===== src/rtl/simple_memwb_if.sv =====
// Bundles the upstream instruction fields, data-memory port and register write-back port
// of the memory/write-back stage.
interface simple_memwb_if;
  // upstream handshake and instruction fields
  logic        valid_in;
  logic        ready_in;
  logic        writereg;
  logic [2:0]  regaddress;
  logic [1:0]  memwrite;
  logic [15:0] address;
  logic [15:0] storedata;
  logic [15:0] aluresult;
  logic        haltin;

  // data-memory request/acknowledge port
  logic        mem_req;
  logic        mem_we;
  logic [15:0] mem_addr;
  logic [15:0] mem_wdata;
  logic [15:0] mem_rdata;
  logic        mem_ack;

  // register-file write-back and status
  logic        writeflag;
  logic [2:0]  writetarget;
  logic [15:0] aluwriteval;
  logic [15:0] readoutwriteval;
  logic        readoutSelect;
  logic        haltout;
  logic        memerr;

  modport slave (
    input  valid_in, writereg, regaddress, memwrite, address, storedata, aluresult, haltin,
    input  mem_rdata, mem_ack,
    output ready_in, mem_req, mem_we, mem_addr, mem_wdata,
    output writeflag, writetarget, aluwriteval, readoutwriteval, readoutSelect, haltout, memerr
  );

  modport master (
    output valid_in, writereg, regaddress, memwrite, address, storedata, aluresult, haltin,
    output mem_rdata, mem_ack,
    input  ready_in, mem_req, mem_we, mem_addr, mem_wdata,
    input  writeflag, writetarget, aluwriteval, readoutwriteval, readoutSelect, haltout, memerr
  );
endinterface


===== src/rtl/simple_memwb.sv =====
// Memory-access / write-back stage: one instruction per handshake, load/store through a
// request/acknowledge port with optional time-out, registered register-file write strobe.
module simple_memwb #(
  parameter int unsigned TIMEOUT = 16
) (
  input logic           clock,
  input logic           reset,
  simple_memwb_if.slave bus
);

  localparam int unsigned CntW = (TIMEOUT > 0) ? $clog2(TIMEOUT + 1) : 1;
  localparam logic [CntW-1:0] CntLast = CntW'((TIMEOUT > 0) ? TIMEOUT - 1 : 0);

  typedef enum logic [0:0] {StIdle, StReq} state_e;

  state_e          state_q;
  logic [CntW-1:0] wait_q;
  logic [2:0]      target_q;

  logic accept;
  logic mem_op;
  logic timed_out;

  assign bus.ready_in = (state_q == StIdle) && !bus.haltout;
  assign accept       = bus.valid_in && bus.ready_in;
  assign mem_op       = (bus.memwrite == 2'b01) || (bus.memwrite == 2'b10);
  // Counter value CntLast means this is the TIMEOUT-th cycle of waiting.
  assign timed_out    = (TIMEOUT != 0) && (wait_q == CntLast);

  always_ff @(posedge clock) begin
    if (reset) begin
      state_q             <= StIdle;
      wait_q              <= '0;
      target_q            <= '0;
      bus.mem_req         <= 1'b0;
      bus.mem_we          <= 1'b0;
      bus.mem_addr        <= '0;
      bus.mem_wdata       <= '0;
      bus.writeflag       <= 1'b0;
      bus.writetarget     <= '0;
      bus.aluwriteval     <= '0;
      bus.readoutwriteval <= '0;
      bus.readoutSelect   <= 1'b0;
      bus.haltout         <= 1'b0;
      bus.memerr          <= 1'b0;
    end else begin
      bus.writeflag <= 1'b0;
      unique case (state_q)
        StIdle: begin
          if (accept) begin
            if (bus.haltin) begin
              bus.haltout <= 1'b1;
            end else if (mem_op) begin
              state_q       <= StReq;
              wait_q        <= '0;
              target_q      <= bus.regaddress;
              bus.mem_req   <= 1'b1;
              bus.mem_we    <= (bus.memwrite == 2'b10);
              bus.mem_addr  <= bus.address;
              bus.mem_wdata <= bus.storedata;
            end else begin
              bus.writeflag     <= bus.writereg;
              bus.writetarget   <= bus.regaddress;
              bus.aluwriteval   <= bus.aluresult;
              bus.readoutSelect <= 1'b0;
            end
          end
        end
        StReq: begin
          // An ack in the final allowed cycle takes priority over the time-out.
          if (bus.mem_ack) begin
            state_q     <= StIdle;
            bus.mem_req <= 1'b0;
            if (!bus.mem_we) begin
              bus.writeflag       <= 1'b1;
              bus.writetarget     <= target_q;
              bus.readoutwriteval <= bus.mem_rdata;
              bus.readoutSelect   <= 1'b1;
            end
          end else if (timed_out) begin
            state_q     <= StIdle;
            bus.mem_req <= 1'b0;
            bus.memerr  <= 1'b1;
          end else begin
            wait_q <= wait_q + CntW'(1);
          end
        end
        default: state_q <= StIdle;
      endcase
    end
  end

endmodule

===== src/flat_wrapper.sv =====
// flat-port wrapper written by rule: the top's interface ports become plain ports
module simple_memwb_flat 
#(
  parameter int unsigned TIMEOUT = 16
)
  (clock, reset, bus_valid_in, bus_writereg, bus_regaddress, bus_memwrite, bus_address, bus_storedata, bus_aluresult, bus_haltin, bus_mem_rdata, bus_mem_ack, bus_ready_in, bus_mem_req, bus_mem_we, bus_mem_addr, bus_mem_wdata, bus_writeflag, bus_writetarget, bus_aluwriteval, bus_readoutwriteval, bus_readoutSelect, bus_haltout, bus_memerr);
  simple_memwb_if bus_i ();
  input logic clock;
  input logic reset;
  input wire logic [$bits(bus_i.valid_in)-1:0] bus_valid_in;
  input wire logic [$bits(bus_i.writereg)-1:0] bus_writereg;
  input wire logic [$bits(bus_i.regaddress)-1:0] bus_regaddress;
  input wire logic [$bits(bus_i.memwrite)-1:0] bus_memwrite;
  input wire logic [$bits(bus_i.address)-1:0] bus_address;
  input wire logic [$bits(bus_i.storedata)-1:0] bus_storedata;
  input wire logic [$bits(bus_i.aluresult)-1:0] bus_aluresult;
  input wire logic [$bits(bus_i.haltin)-1:0] bus_haltin;
  input wire logic [$bits(bus_i.mem_rdata)-1:0] bus_mem_rdata;
  input wire logic [$bits(bus_i.mem_ack)-1:0] bus_mem_ack;
  output wire logic [$bits(bus_i.ready_in)-1:0] bus_ready_in;
  output wire logic [$bits(bus_i.mem_req)-1:0] bus_mem_req;
  output wire logic [$bits(bus_i.mem_we)-1:0] bus_mem_we;
  output wire logic [$bits(bus_i.mem_addr)-1:0] bus_mem_addr;
  output wire logic [$bits(bus_i.mem_wdata)-1:0] bus_mem_wdata;
  output wire logic [$bits(bus_i.writeflag)-1:0] bus_writeflag;
  output wire logic [$bits(bus_i.writetarget)-1:0] bus_writetarget;
  output wire logic [$bits(bus_i.aluwriteval)-1:0] bus_aluwriteval;
  output wire logic [$bits(bus_i.readoutwriteval)-1:0] bus_readoutwriteval;
  output wire logic [$bits(bus_i.readoutSelect)-1:0] bus_readoutSelect;
  output wire logic [$bits(bus_i.haltout)-1:0] bus_haltout;
  output wire logic [$bits(bus_i.memerr)-1:0] bus_memerr;
  assign bus_i.valid_in = bus_valid_in;
  assign bus_i.writereg = bus_writereg;
  assign bus_i.regaddress = bus_regaddress;
  assign bus_i.memwrite = bus_memwrite;
  assign bus_i.address = bus_address;
  assign bus_i.storedata = bus_storedata;
  assign bus_i.aluresult = bus_aluresult;
  assign bus_i.haltin = bus_haltin;
  assign bus_i.mem_rdata = bus_mem_rdata;
  assign bus_i.mem_ack = bus_mem_ack;
  assign bus_ready_in = bus_i.ready_in;
  assign bus_mem_req = bus_i.mem_req;
  assign bus_mem_we = bus_i.mem_we;
  assign bus_mem_addr = bus_i.mem_addr;
  assign bus_mem_wdata = bus_i.mem_wdata;
  assign bus_writeflag = bus_i.writeflag;
  assign bus_writetarget = bus_i.writetarget;
  assign bus_aluwriteval = bus_i.aluwriteval;
  assign bus_readoutwriteval = bus_i.readoutwriteval;
  assign bus_readoutSelect = bus_i.readoutSelect;
  assign bus_haltout = bus_i.haltout;
  assign bus_memerr = bus_i.memerr;
  simple_memwb #(.TIMEOUT(TIMEOUT)) u_core (.clock(clock), .reset(reset), .bus(bus_i));
endmodule

===== config.mk =====
export PLATFORM = asap7
export DESIGN_NAME = simple_memwb_flat
export DESIGN_NICKNAME = d
export VERILOG_FILES = /design/src/rtl/simple_memwb_if.sv /design/src/rtl/simple_memwb.sv /design/src/flat_wrapper.sv
export SDC_FILE = /design/constraint.sdc
export NUM_CORES = 1
export LEC_CHECK = 0
export BUFFER_PORTS_ARGS = -buffer_cell BUFx2_ASAP7_75t_R
export CAP_MARGIN = 25
export CORE_MARGIN = 1
export CORE_UTILIZATION = 50
export CORNER = BC
export DETAILED_ROUTE_END_ITERATION = 10
export GPL_ROUTABILITY_DRIVEN = 0
export PLACE_DENSITY = 0.85
export RECOVER_POWER = 25
export SYNTH_ARGS = -nofsm -noshare
export SYNTH_HDL_FRONTEND = slang
export SYNTH_SLANG_ARGS = --single-unit

===== constraint.sdc =====
# times in ps, capacitances in fF
create_clock -name clock -period 384 [get_ports clock]
set_clock_uncertainty 15 [all_clocks]
set_input_delay 19.2 -clock clock [delete_from_list [all_inputs] [get_ports clock]]
set_output_delay 19.2 -clock clock [all_outputs]
set_load 5 [all_outputs]

==> run_results.csv, run 1 <==
group,metric,value,unit
run_status,status,"finished, final reports clean",
cts,clockRootBuffer,"BUFx2",
synth,ys_async_sr_fraction,0,
route,via_count,4549,
min_path,hold_path_class,"in -> reg",
timing,post-route-period-util,0.754,
cts,htreeDepth,3,
cts,cts_tree,"built",
flow_run,maxCapViolations,0,
route,routed_wl,1.29,mm
floorplan,start_util,0.509,
timing,drv_slew,0,
cts,cts_resized,0,
setup_path,cp-end-kind,"flop",
timing,rsz0062_at_grt,"false",
synth,synth_ff_type,"DFFHQNx1",
setup_path,path_class,"reg -> reg",
route,drc_errors,0,
pwr,peakVddDrop,3.77,mV
floorplan,dieWidth,12.1,µm
floorplan,fp.dieH,12.1,µm
cts,cts_buffers,9,
setup_path,worstSetupStartpointType,"flop",
route,post_drt_wl_per_cell,1.76,µm
pwr,cellPowerDensity,10000,nW/µm²
cts,post-cts-setup-buffer-count,0,
timing,setup_tns,0,ps
timing,min_period,290,ps
timing,worst_pin_slew,195,ps
global_route,grt.total_usage,0.104,
floorplan,dieArea,147,µm²
route,first_iter_violations,107,
pwr,p_leak,48.7,nW
route,dr.pass1.iters,4,
timing,relSlewSlack,0.391,
cts,clkTransAtPathRegs,30,ps
cts,cts_sinks,82,
route,wirelength_m2,428,µm
global_route,grt_max_degree,40,
finish,drive_above_1_share,0.670,
setup_path,crit_fanout,39,
placed_design,hpwl,808,µm
finish,area_delta_synth_final,42.4,%
floorplan,num_rows,37,
min_path,whs_endpoint,"u_core.bus.aluwriteval[6]",
cts,clockBufferDepth,2,
finish,diodes,0,
synth,ys_warn_count,1,
setup_path,reg2reg_from,"u_core.state_q",
global_route,grt_pass1_vias,4390,
synth,syn-instance-count,397,
setup_path,cp_data_required_time,416,ps
route,ant_nets,0,
setup_path,timing.rr.end,"u_core.bus.mem_addr[15]",
setup_path,arrival,322,ps
route,wl_m3,668,µm
synth,ys_ff_latch,82,
placed_design,place.port_buffers,148,
min_path,hp-start,"bus_aluresult[6]",
finish,layout_common_cells,"281 x BUFx2, 82 x DFFHQNx1, 81 x INVx1",
timing,fmax,3.45,GHz
cts,insertion_delay,48,ps
synth,synth_seq_area_share,0.468,
finish,nets,727,
route,vias_per_cell,6.22,
timing,hold_viol_final,0,
global_route,grt_first_pass_wirelength,2.01,mm
synth,netlist_area,51.1,µm²
floorplan,pin_count,149,
setup_path,r2r_slack,94,ps
synth,yosysUniqueCellTypes,26,
min_path,min_path_cells,4,
finish,final_common_cell,"BUFx2",
setup_path,rr_worst_depth,4,
floorplan,core,100,µm²
finish,final_util,0.726,
synth,syn-num-nets,472,
route,dr_wl_m4,108,µm
global_route,grt.overflow.total,0,
timing,setup_violations,0,
synth,synth.avg_cell_area,0.129,µm²
cell families after synthesis:
| logic type | Yosys count | share of synthesized area |
|---|---|---|
| flops | 82 | 0.468 |
| buf+inv | 111 | 0.117 |
| xor+xnor | 2 | 0.00685 |
| simple gates | 107 | 0.191 |
| compound gates | 95 | 0.217 |
sequential cells by signal, indices dropped and copies added (netlist names):
| register | cells |
|---|---|
| u_core.bus.writeflag | 1 |
| u_core.bus.readoutwriteval | 16 |
| u_core.bus.haltout | 1 |
| u_core.bus.writetarget | 3 |
| u_core.bus.readoutSelect | 1 |
| u_core.bus.mem_we | 1 |
| u_core.bus.mem_req | 1 |
| u_core.bus.mem_addr | 16 |
| u_core.target_q | 3 |
| u_core.bus.aluwriteval | 16 |
| u_core.state_q | 1 |
| u_core.wait_q | 5 |
| u_core.bus.mem_wdata | 16 |
| u_core.bus.memerr | 1 |
how the worst max path moves through the flow:
stage                                 start  slack [ps]                              to  cells past startpoint
after floorplan           u_core.bus.mem_we         191  u_core.bus.readoutwriteval[10]                      6
after detailed placement     u_core.state_q          97         u_core.bus.mem_addr[10]                      4
after global placement       u_core.state_q         102          u_core.bus.mem_addr[9]                      4
final                        u_core.state_q          94         u_core.bus.mem_addr[15]                      4
after global routing         u_core.state_q          84        u_core.bus.mem_wdata[11]                      4
after CTS                    u_core.state_q         101         u_core.bus.mem_wdata[5]                      4
worst max-delay path: stages (launching register included):
cell	delay, ps
DFFHQNx1	89
NAND2x2	12
OR4x1	91
OR2x2	40
OA211x2	26
through the flow:
step	setup slack (ps)	instances	hold slack, ps	total power, W	instance area, µm²
global placement	102	592	23.6	0.000484	61.9
CTS	101	700	0.855	0.000722	70.5
detailed placement	96.7	592	23.7	0.000486	61.9
finish	94.4	731	2.74	0.000729	72.8
floorplan	191	397	14.2	0.000447	51.1
global route	83.9	731	-1.06	0.000747	72.8
power breakdown:
group | switching, W | internal [W] | leakage, nW | total (W)
registers | 0.00000690 | 0.000344 | 13.4 | 0.000351
logic | 0.0000741 | 0.0000776 | 33.7 | 0.000152
clock network | 0.000113 | 0.000114 | 1.53 | 0.000226
cell type report:
class                      instances  area, µm²
clock inverter                     2      0.146
clock buffer                      14       1.75
sequential                        82       23.9
timing repair buffer             273       20.0
inverter                          82       3.60
multi-input combinational        204       21.2
tap                               74       2.16
fill                             451       27.5
synthesized netlist by cell type (4+ instances only):
master	count	area share
OA21x2	9	0.018
OR3x1	8	0.014
NAND2x1	7	0.012
INVx1	81	0.069
AND3x1	6	0.010
AO21x1	8	0.014
BUFx2	24	0.034
OA211x2	68	0.16
NOR2x1	5	0.0086
DFFHQNx1	82	0.47
AOI21x1	5	0.011
AND2x2	4	0.0068
OR2x2	65	0.11
metal layers:
| metal | global-route usage | share of wire | up-vias |
|---|---|---|---|
| M3 | 0.216 | 0.52 | 318 |
| M5 | 0.0523 | 0.064 | 0 |
| M2 | 0.211 | 0.33 | 2321 |
| M4 | 0.0308 | 0.084 | 117 |
| M6 | 0 | 0 | 0 |
| M7 | 0 | 0 | - |
| M1 | - | - | 1793 |
timing repair:
| item | CTS | global route |
|---|---|---|
| setup endpoints to repair | 0 | 0 |
| hold endpoints to repair | 78 | 31 |
| hold buffers | 92 | 31 |
No activity file was read; power rests on OpenSTA's default activity.
==> inputs of run 2 (changes only) <==
- ABC_AREA: unset -> 1
- CORE_UTILIZATION: 50 -> 46
- PLACE_DENSITY: 0.85 -> 0.82
- clock period: 384 -> 240 ps (I/O delays scaled with it)
==> run_results.csv, run 2 <==
group,metric,value,unit
global_route,grt_pass1_vias,4473,
pwr,cellPowerDensity,15000,nW/µm²
finish,layout_common_cells,"417 x BUFx2, 100 x INVx1, 82 x DFFHQNx1",
global_route,grt.overflow.total,0,
route,post_drt_wl_per_cell,1.66,µm
synth,netlist_top_cells_area,"DFFHQNx1 45%, AOI21x1 14%, INVx1 8.4%, OAI21x1 7.5%, NAND2x1 4.8%",
synth,ys_warn_count,1,
timing,setup_violations,0,
cts,cts_buffers,9,
cts,clockBufferDepth,2,
global_route,m2_usage,0.188,
finish,nets,897,
timing,min_period,234,ps
synth,netlist_area,52.6,µm²
global_route,grt_first_pass_wirelength,1.99,mm
timing,worst_pin_slew,80.2,ps
setup_path,timing.critical_path.slowest_cell_delay,57,ps
setup_path,path_class,"reg -> reg",
synth,ys_ff_latch,82,
synth,yosys-top-cells-count,"101 x INVx1, 82 x DFFHQNx1, 62 x AOI21x1, 34 x OAI21x1, 29 x NAND2x1",
route,ant_nets,0,
timing,fmax,4.27,GHz
setup_path,path_delay_family,"buffers and inverters",
cts,cts_sinks,82,
synth,synth_ff_type,"DFFHQNx1",
synth,synth_top_area_frac,0.455,
pwr,p_leak,50.7,nW
route,dr_wl_m4,175,µm
route,first_iter_violations,51,
global_route,m3_usage,0.182,
finish,diodes,0,
cts,cts_tree,"built",
cts,cts_resized,0,
synth,syn-instance-count,410,
synth,yosysTopAreaCell,"DFFHQNx1",
synth,yosysUniqueCellTypes,26,
timing,hold_viol_final,0,
global_route,grtUsagem4,0.0557,
floorplan,core,112,µm²
placed_design,place_ws,26.8,ps
synth,synth.avg_cell_area,0.128,µm²
route,vias_per_cell,5.76,
floorplan,num_rows,39,
floorplan,pin_count,149,
timing,drv_slew,0,
cts,clkTransAtPathRegs,18,ps
global_route,grt-busiest-layer,"M2",
route,drc_errors,0,
timing,relSlewSlack,0.750,
floorplan,dieWidth,12.7,µm
synth,ys_async_sr_fraction,0,
finish,fillCellCount,466,
finish,final_common_cell,"BUFx2",
floorplan,fp.dieH,12.7,µm
placed_design,place.port_buffers,148,
flow_run,maxCapViolations,0,
run_status,status,"finished, final reports clean",
cts,htreeDepth,3,
route,via_count,5215,
setup_path,worstPathCellList,"NAND2x2 > NOR3x2 > NAND2x2 > BUFx3 > OAI21x1 > BUFx2 > AOI21x1 > BUFx2",
global_route,grt.total_usage,0.0930,
route,dr.pass1.iters,4,
synth,synth_seq_area_share,0.455,
floorplan,dieArea,161,µm²
synth,synth.most_common_cell,"INVx1",
route,routed_wl,1.51,mm
route,wl_m3,784,µm
finish,area_delta_synth_final,64.1,%
setup_path,crit_fanout,24,
finish,drive_above_1_share,0.578,
timing,fin_ws,5.78,ps
setup_path,crit_buf_inv,3,
setup_path,arrival,260,ps
route,wirelength_m2,498,µm
synth,syn-num-nets,485,
timing,post-route-period-util,0.976,
setup_path,worstSetupStartpointType,"flop",
finish,stdcell_area,86.3,µm²
min_path,hold_path_class,"in -> reg",
setup_path,cp-end-kind,"flop",
cts,clockRootBuffer,"BUFx4",
floorplan,start_util,0.469,
pwr,peakVddDrop,7.52,mV
placed_design,dpl-instance-area,64.6,µm²
placed_design,hpwl,796,µm
timing,rsz0062_at_grt,"false",
global_route,grt_max_degree,35,
cts,insertion_delay,48,ps
timing,setup_tns,0,ps
setup_path,cp_data_required_time,266,ps
setup_path,cp_slowest_cell,"DFFHQNx1",
## run 2: changes by cell type after synthesis, sizes merged, moves of 5 or more
cell	before	now
AOI21	5	62
INV	82	104
AO21	8	21
OAI21	0	34
OR2	65	0
NAND3	0	5
BUF	29	23
OR3	8	1
NAND2	8	33
OA211	68	16
## run 2: worst paths after layout
kind / from / end / slack (ps) / cells after the start
worst max-delay path: u_core.state_q / u_core.bus.mem_wdata[2] / 6 / 8
worst min-delay path: bus_memwrite[0] / u_core.wait_q[4] / 0.8 / 5
worst max register to register: u_core.state_q / u_core.bus.mem_wdata[2] / 6 / 8
worst min register to register: u_core.bus.mem_req / u_core.bus.mem_req / 26 / 1
## run 2: area by class of cell
| class | instances | area, µm² | share of cell area |
|---|---|---|---|
| repair buffers | 424 | 31.2 | 0.362 |
| flip-flops and latches | 82 | 23.9 | 0.277 |
| multi-input cells | 201 | 22.1 | 0.256 |
| inverters | 104 | 4.64 | 0.0537 |
| well taps | 78 | 2.27 | 0.0264 |
| clock buffers | 14 | 2.01 | 0.0233 |
| clock inverters | 2 | 0.146 | 0.00169 |
## run 2: tightest hold or removal path: cells and delay by family
| kind | cells | cell delay (ps) |
|---|---|---|
| simple gates | 1 | 9 |
| buf+inv | 1 | 12 |
| xor+xnor | 1 | 19 |
| compound gates | 2 | 22 |
## run 2: cell families after synthesis
family | count (synthesis) | synth area share
DFF | 82 | 0.455
and+or+nand+nor | 56 | 0.109
buffers and inverters | 127 | 0.125
xor gates and xnor gates | 1 | 0.00305
AOI/OAI and AO/OA | 144 | 0.308
## run 2: metal layers
| metal | up-vias | part of all wire |
|---|---|---|
| M4 | 61 | 0.12 |
| M5 | 2 | 0.031 |
| M2 | 2699 | 0.33 |
| M1 | 2105 | - |
| M3 | 348 | 0.52 |
| M7 | - | 0 |
| M6 | 0 | 0 |
## run 2: what timing repair did
item	CTS	global route
endpoints found under the hold margin	81	49
hold buffers	128	140
setup buffers	0	0
## run 2: power breakdown
group	internal [W]	switching, W
Clock	0.000220	0.000181
Combinational	0.000156	0.000160
Sequential	0.000552	0.0000202
## run 2: through the flow
step / util / total power [W] / std cells / hold WS [ps]
global route: 0.770 / 0.00132 / 905 / 1.70
finish: 0.770 / 0.00129 / 905 / 0.840
detailed placement: 0.576 / 0.000803 / 621 / 11.1
floorplan: - / 0.000736 / 410 / -1.47
global placement: 0.576 / 0.000800 / 621 / 11.1
CTS: 0.679 / 0.00123 / 765 / -38.5
